--- src/rtl/csr_file.sv ---
// Machine-mode CSR file for the RV32 core: combinational CSR read, commit write,
// trap entry, mret, 64-bit cycle/instret counters and timer-interrupt pending.
module csr_file #(
    parameter logic [31:0] MTVEC_RESET = 32'h0000_0100,
    parameter logic [31:0] MISA_VALUE  = 32'h4000_0100
) (
    input  logic        clk,
    input  logic        rst_n,
    input  logic [11:0] csr_addr,
    output logic [31:0] csr_rd,
    output logic        csr_illegal,
    input  logic        csr_we,
    input  logic [11:0] csr_waddr,
    input  logic [31:0] csr_wd,
    input  logic        instr_retire,
    input  logic        trap_valid,
    input  logic [31:0] trap_pc,
    input  logic [31:0] trap_cause,
    input  logic [31:0] trap_val,
    input  logic        mret,
    input  logic        irq_timer,
    output logic        irq_pending,
    output logic [31:0] trap_vector,
    output logic [31:0] mepc_out
);
    localparam int unsigned XLEN = 32;
    localparam int unsigned CW   = 64;

    localparam logic [11:0] A_MSTATUS   = 12'h300;
    localparam logic [11:0] A_MISA      = 12'h301;
    localparam logic [11:0] A_MIE       = 12'h304;
    localparam logic [11:0] A_MTVEC     = 12'h305;
    localparam logic [11:0] A_MSCRATCH  = 12'h340;
    localparam logic [11:0] A_MEPC      = 12'h341;
    localparam logic [11:0] A_MCAUSE    = 12'h342;
    localparam logic [11:0] A_MTVAL     = 12'h343;
    localparam logic [11:0] A_MIP       = 12'h344;
    localparam logic [11:0] A_MCYCLE    = 12'hB00;
    localparam logic [11:0] A_MINSTRET  = 12'hB02;
    localparam logic [11:0] A_MCYCLEH   = 12'hB80;
    localparam logic [11:0] A_MINSTRETH = 12'hB82;
    localparam logic [11:0] A_CYCLE     = 12'hC00;
    localparam logic [11:0] A_INSTRET   = 12'hC02;
    localparam logic [11:0] A_CYCLEH    = 12'hC80;
    localparam logic [11:0] A_INSTRETH  = 12'hC82;
    localparam logic [11:0] A_MHARTID   = 12'hF14;

    localparam logic [XLEN-1:0] ALIGN_MASK = ~XLEN'(3);

    logic            mie_q, mie_d;
    logic            mpie_q, mpie_d;
    logic            mtie_q, mtie_d;
    logic [XLEN-1:0] mtvec_q, mtvec_d;
    logic [XLEN-1:0] mscratch_q, mscratch_d;
    logic [XLEN-1:0] mepc_q, mepc_d;
    logic [XLEN-1:0] mcause_q, mcause_d;
    logic [XLEN-1:0] mtval_q, mtval_d;
    logic [CW-1:0]   mcycle_q, mcycle_d;
    logic [CW-1:0]   minstret_q, minstret_d;

    logic [XLEN-1:0] mstatus_rd;
    logic [XLEN-1:0] mip_rd;

    assign mstatus_rd = {19'b0, 2'b11, 3'b0, mpie_q, 3'b0, mie_q, 3'b0};
    assign mip_rd     = {24'b0, irq_timer, 7'b0};

    assign irq_pending = mie_q & mtie_q & irq_timer;
    assign trap_vector = mtvec_q;
    assign mepc_out    = mepc_q;

    // Combinational read port for the EX stage
    always_comb begin
        csr_rd      = '0;
        csr_illegal = 1'b0;
        case (csr_addr)
            A_MSTATUS:               csr_rd = mstatus_rd;
            A_MISA:                  csr_rd = MISA_VALUE;
            A_MIE:                   csr_rd = {24'b0, mtie_q, 7'b0};
            A_MTVEC:                 csr_rd = mtvec_q;
            A_MSCRATCH:              csr_rd = mscratch_q;
            A_MEPC:                  csr_rd = mepc_q;
            A_MCAUSE:                csr_rd = mcause_q;
            A_MTVAL:                 csr_rd = mtval_q;
            A_MIP:                   csr_rd = mip_rd;
            A_MCYCLE,   A_CYCLE:     csr_rd = mcycle_q[31:0];
            A_MCYCLEH,  A_CYCLEH:    csr_rd = mcycle_q[63:32];
            A_MINSTRET, A_INSTRET:   csr_rd = minstret_q[31:0];
            A_MINSTRETH, A_INSTRETH: csr_rd = minstret_q[63:32];
            A_MHARTID:               csr_rd = '0;
            default:                 csr_illegal = 1'b1;
        endcase
    end

    // Next-state: trap beats mret beats commit write on any shared CSR
    always_comb begin
        mie_d      = mie_q;
        mpie_d     = mpie_q;
        mtie_d     = mtie_q;
        mtvec_d    = mtvec_q;
        mscratch_d = mscratch_q;
        mepc_d     = mepc_q;
        mcause_d   = mcause_q;
        mtval_d    = mtval_q;
        mcycle_d   = mcycle_q + CW'(1);
        minstret_d = minstret_q + CW'(instr_retire);

        if (trap_valid) begin
            mepc_d   = trap_pc & ALIGN_MASK;
            mcause_d = trap_cause;
            mtval_d  = trap_val;
            mpie_d   = mie_q;
            mie_d    = 1'b0;
        end else if (mret) begin
            mie_d  = mpie_q;
            mpie_d = 1'b1;
        end else if (csr_we && csr_waddr == A_MSTATUS) begin
            mie_d  = csr_wd[3];
            mpie_d = csr_wd[7];
        end

        if (csr_we && !trap_valid) begin
            case (csr_waddr)
                A_MEPC:   mepc_d   = csr_wd & ALIGN_MASK;
                A_MCAUSE: mcause_d = csr_wd;
                A_MTVAL:  mtval_d  = csr_wd;
                default:  ;
            endcase
        end

        if (csr_we) begin
            case (csr_waddr)
                A_MIE:       mtie_d     = csr_wd[7];
                A_MTVEC:     mtvec_d    = csr_wd & ALIGN_MASK;
                A_MSCRATCH:  mscratch_d = csr_wd;
                A_MCYCLE:    mcycle_d   = {mcycle_q[63:32], csr_wd};
                A_MCYCLEH:   mcycle_d   = {csr_wd, mcycle_q[31:0]};
                A_MINSTRET:  minstret_d = {minstret_q[63:32], csr_wd};
                A_MINSTRETH: minstret_d = {csr_wd, minstret_q[31:0]};
                default:     ;
            endcase
        end
    end

    always_ff @(posedge clk or negedge rst_n) begin
        if (!rst_n) begin
            mie_q      <= 1'b0;
            mpie_q     <= 1'b0;
            mtie_q     <= 1'b0;
            mtvec_q    <= MTVEC_RESET;
            mscratch_q <= '0;
            mepc_q     <= '0;
            mcause_q   <= '0;
            mtval_q    <= '0;
            mcycle_q   <= '0;
            minstret_q <= '0;
        end else begin
            mie_q      <= mie_d;
            mpie_q     <= mpie_d;
            mtie_q     <= mtie_d;
            mtvec_q    <= mtvec_d;
            mscratch_q <= mscratch_d;
            mepc_q     <= mepc_d;
            mcause_q   <= mcause_d;
            mtval_q    <= mtval_d;
            mcycle_q   <= mcycle_d;
            minstret_q <= minstret_d;
        end
    end

endmodule

--- config.mk ---
export PLATFORM = ihp-sg13g2
export DESIGN_NAME = csr_file
export DESIGN_NICKNAME = d
export VERILOG_FILES = /design/src/rtl/csr_file.sv
export SDC_FILE = /design/constraint.sdc
export NUM_CORES = 1
export LEC_CHECK = 0
export ABC_AREA = 1
export BUFFER_PORTS_ARGS = -buffer_cell sg13g2_buf_2
export CORE_MARGIN = 25
export CORE_UTILIZATION = 50
export CTS_CLUSTER_DIAMETER = 120
export DETAILED_ROUTE_END_ITERATION = 7
export PLACE_DENSITY_LB_ADDON = 0.15
export SYNTH_ARGS = -nofsm -noshare
export SYNTH_HDL_FRONTEND = slang
export SYNTH_SLANG_ARGS = --single-unit
--- constraint.sdc ---
create_clock -name clk -period 2.9 [get_ports clk]
set_clock_uncertainty 0.15 [all_clocks]
set_input_delay 0.29 -clock clk [delete_from_list [all_inputs] [get_ports clk]]
set_output_delay 0.29 -clock clk [all_outputs]
set_load 0.005 [all_outputs]
# Yosys cells after proc, flatten, opt, wreduce, memory -nomap -nowiden
# Index checks and enable logic that the tools add are counted.
[word_totals]
inputBits = 159
register_bits = 289
word_cells = 82
latch_bits = 0
romBits = 0
ram_bits = 0
output_inout_bits = 98
memories = 0
[classes]
multipliers = 0
reduce_logical = 12
bitwise_logic = 2
n_addsub = 2
n_eq_ne = 33
n_mux = 21
n_div = 0
shifts = 0
n_lt_le_gt_ge = 0
[ops]
columns = ["operator", "n"]
rows = [
  ["$pmux 32 s13", 1],
  ["$mux 32", 9],
  ["$pmux 64 s2", 2],
  ["$eq 12x10->1 const B", 16],
  ["$eq 12x12->1 const B", 13],
  ["$mux 64", 2],
  ["$add 64x1->64", 1],
  ["$add 64x1->64 const B", 1],
  ["$reduce_or 18->1", 1],
  ["$ne 2x2->1 const B", 4],
  ["$reduce_or 2->1", 4],
  ["$mux 1", 7],
  ["$reduce_and 2->1", 3],
  ["$reduce_bool 3->1", 1],
  ["$and 1x1->1", 2],
  ["$logic_and 1x1->1", 2],
  ["$logic_not 1->1", 1],
]

# Longest topological paths before layout
# Gate-level depths: netlist of the first run.
[depth]
ltp_word = 5
depth_mapped = 24
mapped_depth_nobuf = 22

# Worst setup path after synthesis of the first run
# No wires, ideal clock.
[synth_path]
path_type = "input port to flip-flop"
start = "input port instr_retire"
end = "register minstret_q[63]"
stages = 24
t_arrival_ps = 2291
n_path_buf = 4
slack_ps = 339
cell_sequence = "nand2_2 -> nor2_2 -> nand2_2 -> nor2_2 -> nand3_1 -> nor2_2 -> nand3_1 -> buf_4 -> nor4_2 -> inv_2 -> nor3_2 -> nand3_1 -> buf_4 -> nor3_2 -> nand4_1 -> buf_1 -> nor3_2 -> nand3_1 -> buf_2 -> nor3_2 -> nand3_1 -> nand2b_1 -> nand3_1 -> nand3_1"
[synth_via]
elab_chain_cells = 3
[synth_lines]
columns = ["element", "line", "rtl"]
rows = [
  ["start: declaration", "15", "input logic instr_retire,"],
  ["$add 64x1->64 *", "105", "minstret_d = minstret_q + CW'(instr_retire);"],
  ["$pmux 64 s2", "131", "case (csr_waddr)"],
  ["$mux 64 *", "130", "if (csr_we) begin"],
  ["end signal: assignment", "166", "minstret_q <= minstret_d;"],
  ["end: declaration", "59", "logic [CW-1:0] minstret_q, minstret_d;"],
]
# Every way passes the cells marked *; elsewhere a longest branch is shown, timed or not.
# A chain may end at the register's enable or synchronous reset.

# Worst setup path after layout of the first run
[layout_path]
start = "register minstret_q[0]"
end = "register minstret_q[33]"
[layout_via]
elab_chain_cells = 3
[layout_lines]
columns = ["element", "line"]
rows = [
  ["$add 64x1->64 *", "105"],
  ["$pmux 64 s2", "131"],
  ["$mux 64 *", "130"],
]
# Marked as above.

==> results_dict.tcl, run 1 <==
set metrics [dict create \
    status "complete, but fails checks" \
    violations "negative setup slack" \
    overflow 0 \
    cts_sinks 289 \
    drc 0 \
    critPathMaxStageDelay_ps 220 \
    dr.pass1.iters 5 \
    slew_headroom 0.7927 \
    taps 0 \
    grt_max_degree 9 \
    drv_cap 0 \
    r2r_start "minstret_q[0]" \
    start_util 0.5107 \
    rsz0062_at_grt "true" \
    drive_gt1_frac 0.1441 \
    worstHoldStart "trap_cause[25]" \
    drv_fanout 0 \
    yosys-top-cells-area "dfrbpq_1 45%, nand2_1 9.1%, a22oi_1 8.2%" \
    critPathTopFamily "simple AND/OR/NAND/NOR gates" \
    synthDistinctLibCells 34 \
    r2r_end "minstret_q[33]" \
    wl_mm 100.9 \
    post_dp_cell_area_um2 33800 \
    synth_top_cell_by_area "dfrbpq_1" \
    diodes 0 \
    total_power_uw 10090 \
    synthMuxAreaShare 0.001159 \
    synth_seq_cells 289 \
    htreeDepth 3 \
    fill_cells 3312 \
    antenna_left 0 \
    fmax_mhz 338.2 \
    crit_path_top_delay_cell "nand4_1" \
    worstHoldPathCells 3 \
    die_area_um2 90170 \
    hold_violations 0 \
    fin_crit_sh 1.020 \
    dp.cells 2580 \
    synth_compound_area_frac 0.1848 \
    gp_congestion 0.6132 \
    path_buf_inv 10 \
    layout.nets 2863 \
    ys_seq_area_frac 0.4522 \
    crit_required_ps 2930 \
    route.metal4.wl_mm 10.08 \
    die_h_um 300.3 \
    synth_comb_area_leader "simple AND/OR/NAND/NOR gates" \
    fp.dieW_um 300.3 \
    r2r_cells 25 \
    syn_area_per_cell_um2 13.57 \
    crit_path_start_kind "flip-flop" \
    worstMarginPinSlew_ps 519.8 \
    critPathKind "flip-flop to flip-flop" \
    post-dp-hpwl_mm 80.83 \
    viasPerCell 7.062 \
    numCtsBuffers 46 \
    end_kind "flip-flop" \
    grt_pass1_vias 18030 \
    post_drt_wl_per_cell_um 37.29 \
    cts_tree "built" \
    grtUsageTotal 0.1413 \
    multi_input_area_um2 13840 \
    cts.clk_slew.worst_paths_ps 30 \
    synth_area_um2 31320 \
    drt_iter0_markers 1584 \
    grt_pass1_wl_mm 142.9 \
    synth_most_common_cell "nand2_1" \
    syn2layout_area_growth_pct 17.38 \
    holdWs_ps 40.02 \
    num_rows 65 \
    seq_area_um2 14160 \
    arrival_ps 2990 \
    synth-xor-area-share 0.01066 \
    setup_slack_ps -56.87 \
    yosys.area.top_type_share 0.4522 \
    insertion_delay_ps 320 \
    setup_violations 1 \
    r2r_slack_ps -60 \
    root_buffer "buf_8" \
    metal3_length_mm 46.51 \
    port-buffer-count 252 \
    holdPathEnd "mcause_q[25]" \
    ys.flop_type "dfrbpq_1" \
    synthCells 2308 \
    drt-metal2-wl_mm 44.16 \
    holdCritPathClass "input port to flip-flop" \
    vias 19120 \
    fin_cells 2707 \
    powerDensity_nw_per_um2 274.6 \
    clk_path_buf_depth 3 \
    final_max_slew_viol_count 0 \
    leakagePower_uw 1.750 \
    yosys.area_share.simple 0.2414 \
    antenna_found_initial 0 \
    final_area_um2 36760 \
    ioPinCount 257 \
    fp.coreArea_um2 61330 \
    crit_path_max_fanout 4 \
    yosysWarnings 1 \
    crit_top_cell "buf_1" \
    ys_top_cells_by_count "393 x nand2_1, 293 x inv_1, 289 x dfrbpq_1" \
    fin_crit_ps 2957 \
    vdd_ir_drop_max_uv 11730 \
]
==> state kept, by name, indices dropped and copies added, names as in the netlist, 30 cells and up <==
| register | flops |
|---|---|
| mcause_q | 32 |
| mcycle_q | 64 |
| mepc_out | 32 |
| minstret_q | 64 |
| mscratch_q | 32 |
| mtval_q | 32 |
| trap_vector | 30 |
==> worst min-delay path, stage by stage <==
cell	delay, ps
buf_2	60
nand2_1	40
nand3_1	70
==> cell usage in the layout (no fill, tap or decap), types with 9 or more instances in the layout <==
cell,instances
nand3b_1,9
inv_1,293
nor3_1,32
a221oi_1,39
nand2b_1,25
buf_8,12
a22oi_1,237
nor2_1,81
buf_1,292
nand3_1,188
nand4_1,59
xnor2_1,16
nand2_1,388
buf_16,41
nor4_1,18
nand2_2,13
dfrbpq_1,287
nor2b_1,21
buf_2,273
a21o_1,10
a21oi_1,79
nor2_2,9
nor3_2,27
o21ai_1,199
dlygate4sd3_1,19
==> power breakdown <==
| part | internal [uW] | switching (uW) |
|---|---|---|
| combinational | 281 | 475 |
| clock | 2280 | 1250 |
| sequential | 5640 | 173 |
==> kinds of logic after synthesis <==
| group | Yosys count |
|---|---|
| DFF | 289 |
| muxes | 2 |
| and+or+nand+nor | 889 |
| other | 1 |
| buffers and inverters | 540 |
| AOI/OAI and AO/OA | 564 |
| xor gates and xnor gates | 23 |
==> timing repair <==
item	in CTS	in global routing
setup endpoints to repair	3	41
pin swaps	0	29
cloned	0	0
setup buffers	0	59
hold buffers	19	0
resized for setup	1	25
hold endpoints to repair	19	0
==> worst max path at each step <==
stage / depth (start not counted) / startpoint / to
2_1_floorplan: 24 / instr_retire / minstret_q[63]
5_1_grt: 25 / minstret_q[0] / minstret_q[33]
6_report: 25 / minstret_q[0] / minstret_q[33]
4_1_cts: 16 / mcycle_q[1] / mcycle_q[59]
3_3_place_gp: 21 / instr_retire / minstret_q[63]
3_5_place_dp: 21 / instr_retire / minstret_q[63]
==> metrics by stage <==
step | worst slack [ps] | TNS, ps | util
floorplan | 338.6 | 0 | -
detailed placement | -102.6 | -546.8 | 0.5511
finish | -56.87 | -56.87 | 0.5995
CTS | 14.26 | 0 | 0.5901
global placement | 32.55 | 0 | 0.5511
global route | -191.0 | -1670 | 0.5995
==> cell type report <==
type | count | share of cell area
inverter | 295 | 0.04402
clock buffer | 50 | 0.05636
tie | 2 | 0.0003948
timing repair buffer | 592 | 0.1374
sequential | 289 | 0.3852
clock inverter | 1 | 0.0001481
multi-input combinational | 1478 | 0.3765
==> metal layers <==
layer,share of wire,vias up,GRT usage
Metal1,-,8872,-
Metal2,0.44,9133,0.3291
Metal4,0.10,31,0.01406
Metal3,0.46,1082,0.2327
Metal5,0.0018,-,0
No activity file was read; power rests on OpenSTA's default activity.
==> inputs of run 2 (changes only) <==
--- a/config.mk
+++ b/config.mk
@@ -7,8 +7,10 @@
 export LEC_CHECK = 0
 export ABC_AREA = 1
 export BUFFER_PORTS_ARGS = -buffer_cell sg13g2_buf_2
+export CELL_PAD_IN_SITES_DETAIL_PLACEMENT = 2
+export CELL_PAD_IN_SITES_GLOBAL_PLACEMENT = 2
 export CORE_MARGIN = 25
-export CORE_UTILIZATION = 50
+export CORE_UTILIZATION = 37
 export CTS_CLUSTER_DIAMETER = 120
 export DETAILED_ROUTE_END_ITERATION = 7
 export PLACE_DENSITY_LB_ADDON = 0.15
==> results_dict.tcl, run 2 (synthesis results as in run 1) <==
set metrics [dict create \
    grt_pass1_wl_mm 169.9 \
    fp.coreArea_um2 83430 \
    post_dp_cell_area_um2 34080 \
    wl_mm 123.8 \
    setup_violations 6 \
    total_power_uw 10480 \
    clk_path_buf_depth 3 \
    worstMarginPinSlew_ps 672.1 \
    port-buffer-count 252 \
    critPathKind "flip-flop to flip-flop" \
    fin_crit_ps 3152 \
    fmax_mhz 317.2 \
    layout.nets 2919 \
    ioPinCount 257 \
    drc 0 \
    violations "negative setup slack" \
    crit_path_max_fanout 4 \
    fp.dieW_um 340.9 \
    crit_required_ps 2890 \
    grt_pass1_vias 19540 \
    arrival_ps 3150 \
    drv_cap 0 \
    mostFrequentLayoutCells "385 x nand2_1, 351 x buf_1, 293 x inv_1" \
    fin_setup_tns_ps -606.5 \
    fin_crit_sh 1.087 \
    vdd_ir_drop_max_uv 7297 \
    end_kind "flip-flop" \
    num_rows 76 \
    leakagePower_uw 3.008 \
    reg_top3 "mcycle_q (64), minstret_q (64)" \
    crit_path_top_delay_cell "dfrbpq_2" \
    grt_max_degree 9 \
    slew_headroom 0.7319 \
    final_max_slew_viol_count 0 \
    cts_sinks 289 \
    cts.clk_slew.worst_paths_ps 30 \
    numCtsBuffers 46 \
    layout_commonest_cell "nand2_1" \
    hold_violations 0 \
    die_area_um2 116200 \
    crit_top_cell "buf_1" \
    cts_tree "built" \
    taps 0 \
    critPathMaxStageDelay_ps 180 \
    seq_area_um2 14170 \
    post_drt_wl_per_cell_um 44.82 \
    start_util 0.3754 \
    drive_gt1_frac 0.1516 \
    final_area_um2 37290 \
    gp_congestion 0.5776 \
    holdCritPathClass "input port to flip-flop" \
    overflow 0 \
    grtUsageTotal 0.1320 \
    status "complete, but fails checks" \
    p_int_uw 8436 \
    setup_slack_ps -252.5 \
    drv_fanout 0 \
    clkPwrFrac 0.367 \
    die_h_um 340.9 \
    syn2layout_area_growth_pct 19.05 \
    multi_input_area_um2 13900 \
    rsz0062_at_grt "true" \
    dpl_worst_slack_ps -167.9 \
    viasPerCell 6.996 \
    holdWs_ps 63.19 \
    pwr-share-seq 0.556 \
    fill_cells 5676 \
    post-dp-hpwl_mm 98.50 \
    swShare 0.1948 \
    crit_path_start_kind "flip-flop" \
    antenna_left 0 \
    insertion_delay_ps 280 \
    antenna_found_initial 0 \
    htreeDepth 3 \
    dr.pass1.iters 5 \
    power_frac_comb 0.077 \
    powerDensity_nw_per_um2 281.1 \
    root_buffer "buf_16" \
    diodes 0 \
    drt_iter0_markers 1425 \
    vias 19330 \
    p_sw_uw 2041 \
]
## run 2: cell count changes in the layout (fill, tap and decap cells not counted), moves of 9 or more
cell	delta
buf_16	+9
buf_8	-9
buf_2	+16
dlygate4sd3_1	-19
buf_1	+59
## run 2: final cells by class
cell class / instances / area share
Clock buffer: 50 / 0.06082
Clock inverter: 1 / 0.0001460
Inverter: 295 / 0.04340
Multi-Input combinational cell: 1478 / 0.3728
Sequential cell: 289 / 0.3799
Tie cell: 2 / 0.0003893
Timing Repair Buffer: 648 / 0.1425
## run 2: critical path, delay by kind of cell (launching register included)
family,cells,cell delay (ps)
AOI/OAI and AO/OA,3,250
DFF,1,180
and+or+nand+nor,7,700
buffers and inverters,21,1740
## run 2: path summary, 6_finish.rpt
check	startpoint	end	slack (ps)	depth (start not counted)
worst max-delay path	minstret_q[0]	minstret_q[13]	-250	31
worst min-delay path	trap_cause[8]	mcause_q[8]	60	3
worst max register to register	minstret_q[0]	minstret_q[13]	-250	31
worst min register to register	mscratch_q[17]	mscratch_q[17]	140	2
max in group asynchronous	rst_n	mtval_q[27]	1580	5
min in group asynchronous	rst_n	mepc_out[11]	410	2
## run 2: per-stage QoR
step                      utilization  cells
after detailed placement       0.4085   2616
after CTS                      0.4359   2668
after global placement         0.4085   2616
after floorplan                     -   2309
final                          0.4470   2763
after global routing           0.4470   2763
## run 2: power by group through the flow
stage / Sequential [uW] / Combinational (uW) / Clock (uW)
after floorplan: 5750 / 436 / 0
after CTS: 5820 / 771 / 3830
after global routing: 5850 / 890 / 3990
final: 5830 / 804 / 3850
after detailed placement: 5860 / 767 / 0
after global placement: 5850 / 725 / 0
## run 2: timing repair
action / in CTS / in global routing
gates resized for setup: 0 / 43
setup endpoints to repair: 1 / 45
endpoints found under the hold margin: 0 / 0
pin swaps: 0 / 28
hold buffers: 0 / 0
setup buffers: 1 / 95
## run 2: routing by layer
metal | vias up | wire, um | track usage
Metal5 | - | 8 | 0
Metal4 | 4 | 6337 | 0.005515
Metal1 | 8973 | - | -
Metal3 | 611 | 53940 | 0.2075
Metal2 | 9742 | 63550 | 0.3273
==> inputs of run 3 (changes only) <==
--- a/config.mk
+++ b/config.mk
@@ -9,11 +9,13 @@
 export BUFFER_PORTS_ARGS = -buffer_cell sg13g2_buf_2
 export CELL_PAD_IN_SITES_DETAIL_PLACEMENT = 2
 export CELL_PAD_IN_SITES_GLOBAL_PLACEMENT = 2
+export CORE_ASPECT_RATIO = 0.9
 export CORE_MARGIN = 25
 export CORE_UTILIZATION = 37
 export CTS_CLUSTER_DIAMETER = 120
 export DETAILED_ROUTE_END_ITERATION = 7
 export PLACE_DENSITY_LB_ADDON = 0.15
+export REMOVE_ABC_BUFFERS = 1
 export SYNTH_ARGS = -nofsm -noshare
 export SYNTH_HDL_FRONTEND = slang
 export SYNTH_SLANG_ARGS = --single-unit
==> results_dict.tcl, run 3 (synthesis results as in run 1) <==
set metrics [dict create \
    grtUsageTotal 0.1318 \
    grt_pass1_vias 20450 \
    end_kind "flip-flop" \
    fin_setup_tns_ps -11390 \
    cts_tree "built" \
    taps 0 \
    reg_top3 "mcycle_q (64), minstret_q (64)" \
    worstMarginPinSlew_ps 593.8 \
    die_h_um 326.0 \
    vdd_ir_drop_max_uv 15880 \
    die_area_um2 116300 \
    numCtsBuffers 46 \
    dr.pass1.iters 5 \
    insertion_delay_ps 290 \
    hold_violations 0 \
    p_sw_uw 2119 \
    antenna_left 0 \
    swShare 0.1987 \
    powerDensity_nw_per_um2 274.5 \
    utilization 0.4661 \
    fmax_mhz 295.4 \
    drc 0 \
    antenna_found_initial 0 \
    fin_cells 2897 \
    fp.dieW_um 356.7 \
    setup_violations 60 \
    post-dp-hpwl_mm 92.65 \
    dpl_worst_slack_ps -277.7 \
    drt_iter0_markers 1261 \
    htreeDepth 3 \
    power_frac_comb 0.094 \
    layout_commonest_cell "buf_1" \
    viasPerCell 6.787 \
    fin_crit_sh 1.167 \
    start_util 0.3758 \
    clkPwrFrac 0.363 \
    port-buffer-count 252 \
    wl_mm 122.3 \
    crit_path_start_kind "flip-flop" \
    root_buffer "buf_16" \
    gp_congestion 0.5264 \
    num_rows 72 \
    dp.cells 2707 \
    final_max_slew_viol_count 0 \
    total_power_uw 10660 \
    arrival_ps 3390 \
    status "complete, but fails checks" \
    overflow 0 \
    cts_sinks 289 \
    syn2layout_area_growth_pct 24.02 \
    holdCritPathClass "input port to flip-flop" \
    drive_gt1_frac 0.1754 \
    grt_max_degree 9 \
    clk_path_buf_depth 3 \
    layout.nets 3053 \
    critPathKind "flip-flop to flip-flop" \
    setup_slack_ps -485.3 \
    ioPinCount 257 \
    drv_fanout 0 \
    fin_crit_ps 3385 \
    vias 19660 \
    crit_required_ps 2900 \
    fp.coreArea_um2 83350 \
    post_drt_wl_per_cell_um 42.20 \
    pwr-share-seq 0.543 \
    cts.clk_slew.worst_paths_ps 30 \
    drv_cap 0 \
    p_int_uw 8541 \
    leakagePower_uw 2.931 \
    diodes 0 \
    crit_path_max_fanout 3 \
    violations "negative setup slack" \
    mostFrequentLayoutCells "425 x buf_1, 370 x nand2_1, 316 x buf_2" \
    grt_pass1_wl_mm 173.0 \
    slew_headroom 0.7632 \
    rsz0062_at_grt "true" \
]
==> run 3: final timing paths <==
kind                                     start             end  slack [ps]  cells after the start
worst min-delay path             trap_cause[7]     mcause_q[7]          60                      3
worst min register to register  mscratch_q[16]  mscratch_q[16]         130                      2
worst max-delay path               mcycle_q[0]    mcycle_q[47]        -490                     26
min in group asynchronous                rst_n     mtval_q[26]         150                      1
max in group asynchronous                rst_n      mtval_q[9]        1570                      5
worst max register to register     mcycle_q[0]    mcycle_q[47]        -490                     26
==> run 3: through the flow <==
stage,instance area [um2],hold slack (ps)
floorplan,29510,115.8
global placement,35010,124.5
detailed placement,35010,129.1
CTS,38320,3.860
global route,38840,18.16
finish,38840,57.55
==> run 3: layer usage <==
metal,track usage,routed length (um),up-vias
Metal3,0.2098,53700,600
Metal4,0.008192,6260,10
Metal2,0.3205,62220,9798
Metal1,-,-,9254
Metal5,0,70,-
==> run 3: area by class of cell <==
type / instances / area, um2
sequential: 289 / 14170
fill: 5620 / 44500
clock inverter: 1 / 5.443
multi-input combinational: 1478 / 13990
clock buffer: 50 / 2268
inverter: 295 / 1635
tie: 2 / 14.52
timing repair buffer: 782 / 6764
==> run 3: what timing repair did <==
item / 4_1_cts / 5_1_grt
gates resized for setup: 41 / 71
hold buffers: 0 / 0
endpoints found under the setup margin: 48 / 72
setup buffers: 119 / 65
pin swaps: 26 / 49
==> run 3: critical path, stage by stage, from the launching register on <==
cell,delay [ps]
dfrbpq_2,210
buf_8,80
nand3_1,140
buf_4,130
nor3_2,130
nand4_1,160
buf_4,130
nor3_2,120
nand4_1,120
buf_2,120
nor3_2,110
nand4_1,120
buf_2,110
nor3_2,180
nand4_1,150
buf_2,120
buf_2,80
buf_8,70
nor2_2,70
nand2_2,100
nor2_2,110
nand2_2,100
nor3_2,130
buf_1,110
nand3_1,70
nand3_1,60
nand3_1,70
==> run 3: power groups by stage <==
stage	clock network (uW)	logic [uW]	registers [uW]
final	3870	1000	5790
after global routing	4020	1100	5810
after CTS	3850	889	5770
after detailed placement	0	786	5810
after global placement	0	740	5800
after floorplan	0	341	5780
